**src/rtl/uart_pkg.sv**
```systemverilog
// Shared UART definitions: frame width and the arbiter state encoding.
package uart_pkg;

   localparam int UART_DATA_W = 8;

   typedef enum logic [2:0] {
      IDLE,
      LOAD,
      START,
      SEND,
      WAIT_RELEASE
   } arb_state_t;

endpackage

```
**src/rtl/rr_pick.sv**
```systemverilog
// Round-robin picker: first set bit of mask at or after ptr, wrapping.
// Latency: combinational.
// Backpressure: none; found=0 when mask is empty.
module rr_pick #(
   parameter  int NUM_REQ = 4,
   localparam int IW      = $clog2(NUM_REQ)
) (
   input  logic [NUM_REQ-1:0] mask,
   input  logic [IW-1:0]      ptr,
   output logic               found,
   output logic [IW-1:0]      idx
);

   // Scan from the farthest candidate back to ptr so the nearest hit wins.
   always_comb begin
      found = 1'b0;
      idx   = '0;
      for (int k = NUM_REQ - 1; k >= 0; k--) begin
         if (mask[(int'(ptr) + k) % NUM_REQ]) begin
            found = 1'b1;
            idx   = IW'((int'(ptr) + k) % NUM_REQ);
         end
      end
   end

endmodule

```
**src/rtl/uart_tx_arbiter.sv**
```systemverilog
// Shares one uart_tx among NUM_REQ byte producers, round-robin with packet lock.
// Latency: req_valid -> req_ready 1 clk, -> tx_start 2 clk (when uart idle).
// Backpressure: one byte in flight; req_ready pulses only when the uart can take the next frame.
module uart_tx_arbiter
   import uart_pkg::*;
#(
   parameter int NUM_REQ      = 4,
   parameter int DATA_W       = UART_DATA_W,
   parameter int LOCK_TIMEOUT = 4096
) (
   input  logic                       clk,
   input  logic                       rst_n,
   input  logic [NUM_REQ-1:0]         req_valid,
   input  logic [NUM_REQ*DATA_W-1:0]  req_data,
   input  logic [NUM_REQ-1:0]         req_last,
   output logic [NUM_REQ-1:0]         req_ready,
   output logic [DATA_W-1:0]          tx_data,
   output logic                       tx_start,
   input  logic                       tx_busy,
   input  logic                       tx_done,
   output logic [$clog2(NUM_REQ)-1:0] grant_id,
   output logic                       lock_active
);

   localparam int IW = $clog2(NUM_REQ);
   localparam int CW = $clog2(LOCK_TIMEOUT + 1);

   arb_state_t          state;
   logic [IW-1:0]       rr_ptr;
   logic [CW-1:0]       idle_cnt;
   logic                last_q;
   logic [NUM_REQ-1:0]  pick_mask;
   logic                pick_found;
   logic [IW-1:0]       pick_idx;
   logic [IW-1:0]       next_ptr;

   // While locked only the owner may be picked; the picker then ignores rr_ptr.
   always_comb begin
      pick_mask = req_valid;
      if (lock_active) begin
         pick_mask = req_valid & (NUM_REQ'(1) << grant_id);
      end
   end

   assign next_ptr = (grant_id == IW'(NUM_REQ - 1)) ? '0 : grant_id + IW'(1);

   rr_pick #(
      .NUM_REQ (NUM_REQ)
   ) u_rr_pick (
      .mask  (pick_mask),
      .ptr   (rr_ptr),
      .found (pick_found),
      .idx   (pick_idx)
   );

   always_ff @(posedge clk or negedge rst_n) begin
      if (!rst_n) begin
         state       <= IDLE;
         rr_ptr      <= '0;
         idle_cnt    <= '0;
         last_q      <= 1'b0;
         tx_start    <= 1'b0;
         tx_data     <= '0;
         req_ready   <= '0;
         grant_id    <= '0;
         lock_active <= 1'b0;
      end else begin
         req_ready <= '0;
         case (state)
            IDLE: begin
               if (pick_found) begin
                  grant_id    <= pick_idx;
                  req_ready   <= NUM_REQ'(1) << pick_idx;
                  lock_active <= 1'b1;
                  idle_cnt    <= '0;
                  state       <= LOAD;
               end else if (lock_active) begin
                  if (idle_cnt == CW'(LOCK_TIMEOUT - 1)) begin
                     lock_active <= 1'b0;
                     rr_ptr      <= next_ptr;
                     idle_cnt    <= '0;
                  end else begin
                     idle_cnt <= idle_cnt + CW'(1);
                  end
               end
            end
            LOAD: begin
               // Capture only on the ready cycle: the producer may move on afterwards.
               if (req_ready != '0) begin
                  tx_data <= req_data[int'(grant_id)*DATA_W +: DATA_W];
                  last_q  <= req_last[grant_id];
               end
               if (!tx_busy) begin
                  tx_start <= 1'b1;
                  state    <= START;
               end
            end
            START: begin
               if (tx_busy) begin
                  tx_start <= 1'b0;
                  state    <= SEND;
               end
            end
            SEND: begin
               if (!tx_busy) begin
                  state <= WAIT_RELEASE;
               end
            end
            WAIT_RELEASE: begin
               if (last_q) begin
                  lock_active <= 1'b0;
                  rr_ptr      <= next_ptr;
                  state       <= IDLE;
               end else if (req_valid[grant_id]) begin
                  req_ready <= NUM_REQ'(1) << grant_id;
                  idle_cnt  <= '0;
                  state     <= LOAD;
               end else begin
                  state <= IDLE;
               end
            end
            default: state <= IDLE;
         endcase
      end
   end

   a_done_in_send: assert property (@(posedge clk) disable iff (!rst_n) tx_done |-> state == SEND);

endmodule

```
**config.mk**
```make
export PLATFORM = ihp-sg13g2
export DESIGN_NAME = uart_tx_arbiter
export DESIGN_NICKNAME = d
export VERILOG_FILES = /design/src/rtl/uart_pkg.sv /design/src/rtl/rr_pick.sv /design/src/rtl/uart_tx_arbiter.sv
export SDC_FILE = /design/constraint.sdc
export NUM_CORES = 1
export LEC_CHECK = 0
export BUFFER_PORTS_ARGS = -buffer_cell sg13g2_buf_2
export CELL_PAD_IN_SITES_DETAIL_PLACEMENT = 0
export CELL_PAD_IN_SITES_GLOBAL_PLACEMENT = 1
export CORE_UTILIZATION = 47
export CTS_BUF_LIST = sg13g2_buf_4
export CTS_CLUSTER_DIAMETER = 30
export DETAILED_ROUTE_END_ITERATION = 6
export PLACE_DENSITY = 0.95
export RECOVER_POWER = 25
export SYNTH_ARGS = -nofsm -noshare
export SYNTH_HDL_FRONTEND = slang
export SYNTH_HIERARCHICAL = 1
export SYNTH_SLANG_ARGS = --single-unit
```
**constraint.sdc**
```tcl
create_clock -name clk -period 3.2 [get_ports clk]
set_input_delay 0.64 -clock clk [delete_from_list [all_inputs] [get_ports clk]]
set_output_delay 0.64 -clock clk [all_outputs]
set_load 0.005 [all_outputs]
```
### After elaboration in Yosys (flattened, before gate mapping)

Cells that the tools add are included.

* latch bits: 0
* ROM bits: 0
* input bits: 44
* output and inout port bits: 16
* flip-flop bits (word level): 35
* memory bits (writable): 0
* memories: 0

* div/mod/pow operators: 0
* bitwise logic cells: 4
* eq/ne operators: 17
* shift-type cells: 3
* order comparisons: 5
* multiplexer cells: 55
* reduce and logical (&&, ||, !) cells: 14
* add/subtract/negate cells: 5
* multipliers: 0

Operators with widths (number)
* $mux W13: 5
* $shiftx A32 B6 Y8: 1
* $pmux W13 S2: 1
* $mux W1: 21
* $ne A2 B2 Y1 const B: 10
* $mux W2: 9
* $mux W4: 4
* $pmux W3 S5: 1
* $add A13 B1 Y13 const B: 1
* $eq A13 B12 Y1 const B: 1
* $bmux W1 S2: 6
* $lt A3 B4 Y1 const B: 3
* $mux W3: 4
* $pmux W4 S2: 1
* $reduce_and A4 Y1: 2
* $shl A1 B2 Y4 const A: 2
* $eq A3 B2 Y1 const B: 2
* $lt A2 B3 Y1 const B: 2
* $reduce_and A2 Y1: 3
* $reduce_or A2 Y1: 3
* $reduce_and A5 Y1: 1
* $add A2 B1 Y2 const B: 2
* $add A2 B2 Y2 const B: 2
* $and A4 B4 Y4: 1
* other kinds (11): 15

### Logic depth before layout (Yosys ltp)

Gate-level depths: netlist of run 1.

* depth after elaboration: 13
* gate-level depth with buffers: 11
* mapped depth without buffers: 9

### By module

Netlist of run 1, hierarchy kept.

Modules (own cells, without submodules)
* uart_tx_arbiter: sequential area each 1714.6 sq um, area each 3570.6 sq um, cells an instance 198, times used 1
* rr_pick: sequential area each 0.0 sq um, area each 130.6 sq um, cells an instance 12, times used 1

### Worst setup path before layout of run 1

OpenSTA, ideal clock, no wires.

* kind: reg2reg
* start: register grant_id[1]
* end: register idle_cnt[11]
* library setup time: 0.118 ns
* path buffers: 2
* clock period less this slack: 1.826 ns
* data arrival time: 1.708 ns
* stages on the path, launching flop included: 11
* slack: 1.374 ns
* required time: 3.082 ns
* cells stage by stage: dfrbpq_1 -> buf_2 -> buf_1 -> o21ai_1 -> and2_1 -> or4_1 -> nand2b_1 -> nor4_1 -> and2_1 -> nand3b_1 -> nand2_1

* longest elaborated chain between the ends: 12
* elaborated cells between the ends (all ways): 25
* those cells by class: eq/ne: 2; shift: 1; mux: 20; bitwise: 1; reduce/logical: 1

RTL lines
* start, declared: RTL line uart_tx_arbiter.sv:21 `output logic [$clog2(NUM_REQ)-1:0] grant_id,`
* start signal, assigned: RTL line uart_tx_arbiter.sv:72 `grant_id <= pick_idx;`
* $shl A1 B2 Y4 (*): RTL line uart_tx_arbiter.sv:41 `pick_mask = req_valid & (NUM_REQ'(1) << grant_id);`
* $and A4 B4 Y4 (*): RTL line uart_tx_arbiter.sv:41
* $mux W4 (*): RTL line uart_tx_arbiter.sv:40 `if (lock_active) begin`
* via pick_mask[0]: RTL line uart_tx_arbiter.sv:32 `logic [NUM_REQ-1:0] pick_mask;`
* $bmux W1 S2: RTL line rr_pick.sv:19 `if (mask[(int'(ptr) + k) % NUM_REQ]) begin`
* $mux W1 (implied by the code) (2 in a row): RTL line rr_pick.sv:19
* $mux W1 (3 in a row): RTL line rr_pick.sv:19
* $mux W1 (*): RTL line rr_pick.sv:19
* via pick_found: RTL line uart_tx_arbiter.sv:33 `logic pick_found;`
* $ne A3 B3 Y1 (no line) / $mux W13 (equally long branches)
* $reduce_and A4 Y1 (no line) / $pmux W13 S2 (equally long branches)
* end signal, assigned: RTL line uart_tx_arbiter.sv:83 `idle_cnt <= idle_cnt + CW'(1);`
* end, declared: RTL line uart_tx_arbiter.sv:30 `logic [CW-1:0] idle_cnt;`

The timed path passes the listed nets; every way through them passes the cells marked *. The select of a mux whose other input is x is not followed.
A chain may end at the register's enable or synchronous reset.

### Worst setup path in the final report of run 1

Same ends and word-level chain as after synthesis.

==> results.sh, run 1 <==
export IMPL_h_tree_depth=3
export IMPL_dieArea_um2=15300
export IMPL_relSlewSlack_pct=78.2
export IMPL_numCtsBuffers=9
export IMPL_syn_area_per_cell_um2=17.6
export IMPL_critPathSlowestCell="nor4_1"
export IMPL_max_cap_violations=0
export IMPL_firstDrtPassIters=4
export IMPL_synthTopCellsByArea="dfrbpq_1, mux4_1, o21ai_1"
export IMPL_hold_viol=0
export IMPL_synth_distinct_cells=30
export IMPL_start_util_pct=48.2
export IMPL_yosysSeqAreaShare_pct=46.3
export IMPL_grt_overflow=0
export IMPL_start_kind="flop"
export IMPL_cp_cell_sequence="buf_1 > inv_1 > nand2_1 > a21oi_1 > or4_1 > nand2b_1 > nor4_1 > and2_1 > nand3b_1 > nand2_1"
export IMPL_wl_per_cell_um=26.2
export IMPL_fin_crit_ps=2060
export IMPL_grt_usage_pct=7.04
export IMPL_rsz0062_at_grt="false"
export IMPL_cts_resized_gates=0
export IMPL_postRouteWirelength_um=7480
export IMPL_grt_pass1_wl_um=12000
export IMPL_synth_seq_cells=35
export IMPL_final_nets=327
export IMPL_status="complete, no violations"
export IMPL_cts_sinks=35
export IMPL_worst_r2r_cell_count=10
export IMPL_cp_common_cell="nand2_1"
export IMPL_grt_max_degree=9
export IMPL_antenna_cells=0
export IMPL_dp_hpwl_um=6000
export IMPL_fin_crit_sh_pct=64.5
export IMPL_synth_area_leader_cell="dfrbpq_1"
export IMPL_synth_cells=210
export IMPL_die_x_um=124
export IMPL_syn_num_nets=254
export IMPL_portBuffers=58
export IMPL_p_per_area_nw_per_um2=394
export IMPL_drt_initial_drc_count=129
export IMPL_vdd_drop_max_mv=4.21
export IMPL_ctsHoldBuffers=0
export IMPL_max_clock_freq_ghz=0.485
export IMPL_fin_tns_setup_ps=0
export IMPL_die_h_um=124
export IMPL_remaining_drc_errors=0
export IMPL_cts_tree="built"
export IMPL_instances_no_fill=286
export IMPL_rows=23
export IMPL_crit_family="simple AND/OR/NAND/NOR gates"
export IMPL_crit_arrival_ps=2170
export IMPL_endpoint_kind="flop"
export IMPL_worstSetupPathType="flop to flop"
export IMPL_slowest_delay_ps=450
export IMPL_synth_top_area_share_pct=46.3
export IMPL_clock_latency_ps=230
export IMPL_cts_buffer_depth=2
export IMPL_clock_tree_root_cell="buf_4"
export IMPL_min_path_cells=1
export IMPL_cp_depth=10
export IMPL_drv_fanout=0
export IMPL_syn_area_um2=3700
export IMPL_coreArea_um2=7680
export IMPL_skew_ps=7.40
export IMPL_post_synth_top_count_cell="dfrbpq_1"
export IMPL_clkSlewWorstSetupHoldPaths_ps=40
export IMPL_p_leak_nw=228
export IMPL_synth_top_flop_cell="dfrbpq_1"
export IMPL_yosysWarnings=4
export IMPL_crit_required_ps=3310
export IMPL_place_gp_congestion=0.491
export IMPL_area_growth_pct=18.0
export IMPL_fillers=424
export IMPL_cp_num_buf_inv=2
export IMPL_drive_gt1_share_pct=23.8
export IMPL_power_mw=1.72
export IMPL_worst_pin_slew_ps=548
export IMPL_slew_violations=0
export IMPL_setup_viol=0
export IMPL_grt_pass1_vias=1848
export IMPL_rrSetupSlack_ps=1140
export IMPL_dpl_cell_count=272
export IMPL_drtAntennaViolNets=0
export IMPL_viasPerCell=6.24
export IMPL_tap_cell_count=0
export IMPL_ioPinCount=60
export IMPL_synth_common_cells="dfrbpq_1, o21ai_1, nand2_1, a21oi_1, nor2_1"
export IMPL_hp_class="flop to flop"
export IMPL_antenna_found_initial=0
export IMPL_cts_setup_buffers=0
export IMPL_crit_fanout=8
export IMPL_route_vias_total=1784
area by class of cell:
type	count	area, um2	area share, %
Multi-Input combinational cell	153	1810	41.4
Sequential cell	35	1710	39.2
Timing Repair Buffer	72	624	14.3
Clock buffer	9	131	2.99
Inverter	12	65.3	1.50
Clock inverter	5	27.2	0.623
cell families (layout without fill, tap and decap cells):
kind of cell	after synthesis	in the layout	synth area share [%]
AO/OA/AOI/OAI	49	49	12.6
AND/OR/NAND/NOR	82	82	20.1
XOR/XNOR	1	1	0.392
multiplexers	21	21	15.7
buffers and inverters	22	98	4.85
flip-flops	35	35	46.3
state kept, by name (all words and copies together) (netlist names):
register	cells
rr_ptr	2
req_ready	4
grant_id	2
idle_cnt	13
tx_data	8
state	3
tx_start	1
last_q	1
lock_active	1
stage by stage:
| step | util [%] | worst slack (ps) | area (um2) | hold WS, ps |
|---|---|---|---|---|
| floorplan | - | 1370 | 3700 | 252 |
| global placement | 54.9 | 1030 | 4210 | 263 |
| detailed placement | 54.9 | 1040 | 4210 | 269 |
| CTS | 56.9 | 1140 | 4370 | 282 |
| global route | 56.9 | 935 | 4370 | 294 |
| finish | 56.9 | 1140 | 4370 | 279 |
cell usage in the layout, fill, tap and decap left out:
master / count
xor2_1: 1
inv_1: 17
buf_2: 56
nand3_1: 9
nor4_1: 3
or2_1: 3
nand4_1: 5
nand2_1: 21
and2_1: 5
nand3b_1: 2
a22oi_1: 3
nor3_1: 5
nor2_1: 15
nor3_2: 1
nor2b_2: 1
mux4_1: 10
a21o_1: 2
buf_1: 16
or3_1: 1
o21ai_1: 27
mux2_1: 11
dfrbpq_1: 35
nor4_2: 1
a221oi_1: 2
nand2b_1: 6
a21oi_1: 15
buf_4: 9
or4_1: 3
nor2b_1: 1
path summary, 6_finish.rpt:
path                               from           end
max                         grant_id[1]  idle_cnt[11]
min                        idle_cnt[12]  idle_cnt[12]
max reg2reg                 grant_id[1]  idle_cnt[11]
min reg2reg                idle_cnt[12]  idle_cnt[12]
max in group asynchronous         rst_n    tx_data[0]
min in group asynchronous         rst_n  idle_cnt[11]
report_power, final:
part           total, mW  internal [mW]  switching (mW)
registers          0.858          0.773          0.0857
logic              0.649          0.326           0.323
clock network      0.215          0.108           0.107
total               1.72           1.21           0.516
per-layer routing:
metal	up-vias	track usage, %	wire [um]
Metal5	-	0	0
Metal4	0	0	130
Metal3	22	9.08	2830
Metal2	817	20.7	4530
Metal1	945	-	-
No activity file was read; power rests on OpenSTA's default activity.
==> inputs of run 2 (changes only) <==
--- a/config.mk
+++ b/config.mk
@@ -8,11 +8,11 @@
 export BUFFER_PORTS_ARGS = -buffer_cell sg13g2_buf_2
 export CELL_PAD_IN_SITES_DETAIL_PLACEMENT = 0
 export CELL_PAD_IN_SITES_GLOBAL_PLACEMENT = 1
-export CORE_UTILIZATION = 47
+export CORE_UTILIZATION = 39
 export CTS_BUF_LIST = sg13g2_buf_4
 export CTS_CLUSTER_DIAMETER = 30
 export DETAILED_ROUTE_END_ITERATION = 6
-export PLACE_DENSITY = 0.95
+export PLACE_DENSITY = 0.91
 export RECOVER_POWER = 25
 export SYNTH_ARGS = -nofsm -noshare
 export SYNTH_HDL_FRONTEND = slang
==> constraint.sdc (replaced) <==
create_clock -name clk -period 1.8 [get_ports clk]
set_input_delay 0.36 -clock clk [delete_from_list [all_inputs] [get_ports clk]]
set_output_delay 0.36 -clock clk [all_outputs]
set_load 0.005 [all_outputs]
==> run 2 against run 1 <==
Sequential cell count did not move. Die area rose by 15%. Core utilization fell by 8.8 points. Worst hold slack got worse by 6.2 ps. Final cell count rose by 1.4%. Clock skew fell by 2.4 ps.
==> results.sh, run 2 (same netlist as run 1, synthesis figures left out) <==
export IMPL_cts_resized_gates=0
export IMPL_p_per_area_nw_per_um2=695
export IMPL_portBuffers=58
export IMPL_regMostFlops="idle_cnt"
export IMPL_clock_tree_root_cell="buf_4"
export IMPL_grt_max_degree=9
export IMPL_max_cap_violations=0
export IMPL_reg2reg_to="idle_cnt[7]"
export IMPL_hp_class="flop to flop"
export IMPL_skew_ps=4.95
export IMPL_hold_viol=0
export IMPL_postRouteWirelength_um=7770
export IMPL_status="complete, no violations"
export IMPL_crit_arrival_ps=1740
export IMPL_min_to="idle_cnt[12]"
export IMPL_remaining_drc_errors=0
export IMPL_min_path_cells=1
export IMPL_seqPwrFrac_pct=49.7
export IMPL_drt_initial_drc_count=59
export IMPL_grt_usage_pct=6.27
export IMPL_setup_viol=0
export IMPL_post_place_ws_ps=171
export IMPL_rrSetupSlack_ps=160
export IMPL_die_x_um=132
export IMPL_share_comb_of_total_power_pct=38.1
export IMPL_antenna_found_initial=0
export IMPL_reg_top3="idle_cnt (13), tx_data (8), req_ready (4)"
export IMPL_worst_pin_slew_ps=420
export IMPL_drtAntennaViolNets=0
export IMPL_mostFrequentLayoutCell="buf_2"
export IMPL_route_vias_total=1813
export IMPL_crit_required_ps=1900
export IMPL_clock_latency_ps=230
export IMPL_grt_pass1_wl_um=12100
export IMPL_drv_fanout=0
export IMPL_fin_crit_sh_pct=91.2
export IMPL_rsz0062_at_grt="false"
export IMPL_switching_power_uw=913
export IMPL_endpoint_kind="flop"
export IMPL_firstDrtPassIters=4
export IMPL_place_gp_congestion=0.466
export IMPL_utilization_pct=48.1
export IMPL_worstSetupPathType="flop to flop"
export IMPL_crit_fanout=6
export IMPL_start_kind="flop"
export IMPL_metal2Wirelength_um=4700
export IMPL_post_dp_cell_area_um2=4250
export IMPL_ioPinCount=60
export IMPL_dr_max_layer_used="Metal4"
export IMPL_fin_crit_ps=1640
export IMPL_area_growth_pct=19.2
export IMPL_fin_tns_setup_ps=0
export IMPL_cts_buffer_depth=2
export IMPL_ctsHoldBuffers=0
export IMPL_worst_r2r_cell_count=9
export IMPL_antenna_cells=0
export IMPL_dpl_cell_count=276
export IMPL_final_cell_mix="buf_2, dfrbpq_1, o21ai_1, nand2_1, buf_1"
export IMPL_wl_metal4_um=145
export IMPL_cts_sinks=35
export IMPL_instances_no_fill=290
export IMPL_worstReg2RegStart="grant_id[0]"
export IMPL_coreArea_um2=9160
export IMPL_cts_setup_buffers=0
export IMPL_fillers=554
export IMPL_power_mw=3.07
export IMPL_final_nets=331
export IMPL_dieArea_um2=17500
export IMPL_slew_violations=0
export IMPL_die_h_um=132
export IMPL_cp_cell_sequence="inv_1 > nand2_1 > a21oi_1 > or4_1 > nand2b_1 > nor4_2 > buf_1 > nand3_1 > o21ai_1"
export IMPL_grt_pass1_vias=1793
export IMPL_setup_slack_ps=158
export IMPL_dp_hpwl_um=6210
export IMPL_slowest_delay_ps=280
export IMPL_relSlewSlack_pct=83.2
export IMPL_max_clock_freq_ghz=0.609
export IMPL_post_route_cell_area_um2=4410
export IMPL_critPathSlowestCell="or4_1"
export IMPL_wl_metal3_um=2920
export IMPL_numCtsBuffers=9
export IMPL_internal_power_mw=2.15
export IMPL_viasPerCell=6.25
export IMPL_h_tree_depth=3
export IMPL_vdd_drop_max_mv=3.77
export IMPL_grt_overflow=0
export IMPL_largest_reg_flops=13
export IMPL_p_clk_share_pct=12.1
export IMPL_hold_ws_ps=273
export IMPL_p_leak_nw=316
export IMPL_clkSlewWorstSetupHoldPaths_ps=40
export IMPL_switching_share_pct=29.8
export IMPL_worstSetupStartpoint="grant_id[0]"
export IMPL_rows=25
export IMPL_tap_cell_count=0
export IMPL_hold_path_startpoint="idle_cnt[12]"
export IMPL_wl_per_cell_um=26.8
export IMPL_cts_tree="built"
export IMPL_start_util_pct=40.4
export IMPL_drive_gt1_share_pct=24.1
## run 2: power groups by stage
stage	clock [mW]	sequential [mW]	combinational (mW)
after floorplan	0	1.49	0.895
after global placement	0	1.53	1.14
after detailed placement	0	1.54	1.17
after CTS	0.382	1.53	1.17
after global routing	0.415	1.55	1.28
final	0.372	1.52	1.17
## run 2: how the worst max path moves through the flow
stage	slack, ps	to	cells past startpoint
3_3_place_gp	200	idle_cnt[9]	10
6_report	160	idle_cnt[7]	9
5_1_grt	30	idle_cnt[9]	10
2_1_floorplan	100	idle_cnt[11]	10
3_5_place_dp	170	idle_cnt[7]	9
4_1_cts	180	idle_cnt[7]	9
## run 2: layer usage
layer,up-vias,GRT usage (%)
Metal5,-,0
Metal4,0,0
Metal3,40,8.22
Metal2,815,18.2
Metal1,958,-
## run 2: final cells by class
cell class | instances | area [um2] | area share, %
inverter | 12 | 65.3 | 1.48
sequential | 35 | 1710 | 38.9
multi-input combinational | 153 | 1820 | 41.2
clock buffer | 9 | 131 | 2.96
timing repair buffer | 76 | 655 | 14.8
clock inverter | 5 | 27.2 | 0.617
## run 2: critical path: cells and delay by family, from the launching register on
kind	cells	cell delay, ps
buffers and inverters	2	280
AND/OR/NAND/NOR	5	760
AO/OA/AOI/OAI	2	210
flip-flops	1	260
==> inputs of run 3 (changes only) <==
--- a/config.mk
+++ b/config.mk
@@ -12,7 +12,7 @@
 export CTS_BUF_LIST = sg13g2_buf_4
 export CTS_CLUSTER_DIAMETER = 30
 export DETAILED_ROUTE_END_ITERATION = 6
-export PLACE_DENSITY = 0.91
+export PLACE_DENSITY_LB_ADDON = 0.1
 export RECOVER_POWER = 25
 export SYNTH_ARGS = -nofsm -noshare
 export SYNTH_HDL_FRONTEND = slang
==> run 3 against run 2 <==
Clock skew fell by 1.1 ps. Sequential power barely moved. Clock power increased by 1%. Combinational power about the same. Via count is 5.0% lower. Core utilization rose by 0.079 points. Register-to-register slack better by 100 ps. Total power hardly changed. First-iteration DRC count up 92%. Fmax rose by 6.6%. Count of clock-buffer cells in the layout unchanged. Worst hold slack gained 2.6 ps.
==> results.sh, run 3 (same netlist as run 1, synthesis figures left out) <==
export IMPL_drtAntennaViolNets=0
export IMPL_cts_resized_gates=0
export IMPL_antenna_found_initial=0
export IMPL_dr_max_layer_used="Metal4"
export IMPL_status="complete, no violations"
export IMPL_crit_fanout=8
export IMPL_drive_gt1_share_pct=24.1
export IMPL_antenna_cells=0
export IMPL_vdd_drop_max_mv=6.04
export IMPL_firstDrtPassIters=7
export IMPL_grt_overflow=0
export IMPL_clkSlewWorstSetupHoldPaths_ps=40
export IMPL_critPathSlowestCell="dfrbpq_1"
export IMPL_drt_initial_drc_count=113
export IMPL_reg2reg_to="idle_cnt[9]"
export IMPL_seqPwrFrac_pct=49.7
export IMPL_viasPerCell=5.92
export IMPL_mostFrequentLayoutCell="buf_2"
export IMPL_utilization_pct=48.2
export IMPL_ctsHoldBuffers=0
export IMPL_worst_r2r_cell_count=10
export IMPL_fin_crit_sh_pct=85.5
export IMPL_clock_latency_ps=230
export IMPL_p_leak_nw=312
export IMPL_worst_pin_slew_ps=452
export IMPL_slowest_delay_ps=250
export IMPL_wl_metal3_um=3320
export IMPL_instances_no_fill=291
export IMPL_p_clk_share_pct=12.3
export IMPL_regMostFlops="idle_cnt"
export IMPL_p_per_area_nw_per_um2=694
export IMPL_dieArea_um2=17500
export IMPL_max_cap_violations=0
export IMPL_clock_tree_root_cell="buf_4"
export IMPL_cp_cell_sequence="inv_1 > nand2_1 > a21oi_1 > or4_1 > inv_1 > a21oi_1 > a22oi_1 > buf_1 > a21o_1 > a21o_1"
export IMPL_wl_metal4_um=50
export IMPL_area_growth_pct=19.4
export IMPL_portBuffers=58
export IMPL_route_vias_total=1722
export IMPL_ioPinCount=60
export IMPL_cts_setup_buffers=0
export IMPL_min_path_cells=1
export IMPL_fin_crit_ps=1540
export IMPL_postRouteWirelength_um=7510
export IMPL_post_dp_cell_area_um2=4260
export IMPL_drv_fanout=0
export IMPL_dp_hpwl_um=6110
export IMPL_cp_num_buf_inv=3
export IMPL_grt_max_degree=9
export IMPL_share_comb_of_total_power_pct=38.1
export IMPL_relSlewSlack_pct=82.0
export IMPL_crit_required_ps=1910
export IMPL_metal2Wirelength_um=4140
export IMPL_remaining_drc_errors=0
export IMPL_cts_buffer_depth=2
export IMPL_power_mw=3.07
export IMPL_tap_cell_count=0
export IMPL_switching_share_pct=29.5
export IMPL_h_tree_depth=3
export IMPL_cts_sinks=35
export IMPL_rsz0062_at_grt="false"
export IMPL_internal_power_mw=2.16
export IMPL_dpl_cell_count=277
export IMPL_start_util_pct=40.4
export IMPL_skew_ps=3.81
export IMPL_largest_reg_flops=13
export IMPL_die_x_um=132
export IMPL_worstSetupPathType="flop to flop"
export IMPL_worstReg2RegStart="grant_id[0]"
export IMPL_grt_pass1_vias=1732
export IMPL_hold_viol=0
export IMPL_die_h_um=132
export IMPL_setup_viol=0
export IMPL_cts_tree="built"
export IMPL_final_cell_mix="buf_2, dfrbpq_1, o21ai_1, nand2_1, buf_1"
export IMPL_endpoint_kind="flop"
export IMPL_max_clock_freq_ghz=0.649
export IMPL_numCtsBuffers=9
export IMPL_place_gp_congestion=0.481
export IMPL_coreArea_um2=9160
export IMPL_hold_path_startpoint="idle_cnt[12]"
export IMPL_hp_class="flop to flop"
export IMPL_post_route_cell_area_um2=4420
export IMPL_reg_top3="idle_cnt (13), tx_data (8), req_ready (4)"
export IMPL_rrSetupSlack_ps=260
export IMPL_final_nets=332
export IMPL_grt_usage_pct=6.07
export IMPL_wl_per_cell_um=25.8
export IMPL_crit_arrival_ps=1650
export IMPL_grt_pass1_wl_um=11500
export IMPL_switching_power_uw=905
export IMPL_rows=25
export IMPL_crit_family="compound AO/OA/AOI/OAI gates"
export IMPL_min_to="idle_cnt[12]"
export IMPL_start_kind="flop"
export IMPL_slew_violations=0
export IMPL_fin_tns_setup_ps=0
## run 3: cell types whose count changed in the layout (fill, tap and decap cells not counted), sizes merged
cell  before  now
buf       85   86
## run 3: per-layer routing
metal   track usage (%)  up-vias
Metal5                0        -
Metal4                0        0
Metal3             9.43       14
Metal2             15.6      751
Metal1                -      957
## run 3: through the flow
stage          worst slack [ps]  hold WS [ps]
6_report                    260           275
5_1_grt                    58.8           293
4_1_cts                     247           279
3_5_place_dp                234           265
3_3_place_gp                231           265
2_1_floorplan              96.0           252
## run 3: area by class of cell
cell class | count | area (um2)
timing repair buffer | 77 | 662
inverter | 12 | 65.3
fill | 562 | 4740
sequential | 35 | 1710
clock buffer | 9 | 131
multi-input combinational | 153 | 1820
clock inverter | 5 | 27.2
## run 3: worst max path at each step
stage,slack [ps],endpoint,startpoint,cells past startpoint
4_1_cts,250,idle_cnt[7],grant_id[1],9
2_1_floorplan,100,idle_cnt[11],grant_id[1],10
3_3_place_gp,230,req_ready[2],req_valid[3],8
5_1_grt,60,idle_cnt[9],grant_id[1],10
3_5_place_dp,230,rr_ptr[1],req_valid[1],8
6_report,260,idle_cnt[9],grant_id[0],10
## run 3: worst register-to-register path, stage delays in order, from the launching register on
cell and delay [ps]:
dfrbpq_1 250, inv_1 100, nand2_1 60, a21oi_1 120, or4_1 240, inv_1 80, a21oi_1 80, a22oi_1 110
buf_1 180, a21o_1 110, a21o_1 90
## run 3: power by group through the flow
stage / registers (mW) / clock network, mW / logic [mW]
floorplan: 1.49 / 0 / 0.895
global placement: 1.53 / 0 / 1.18
detailed placement: 1.54 / 0 / 1.18
CTS: 1.53 / 0.389 / 1.18
global route: 1.55 / 0.420 / 1.29
finish: 1.52 / 0.376 / 1.17
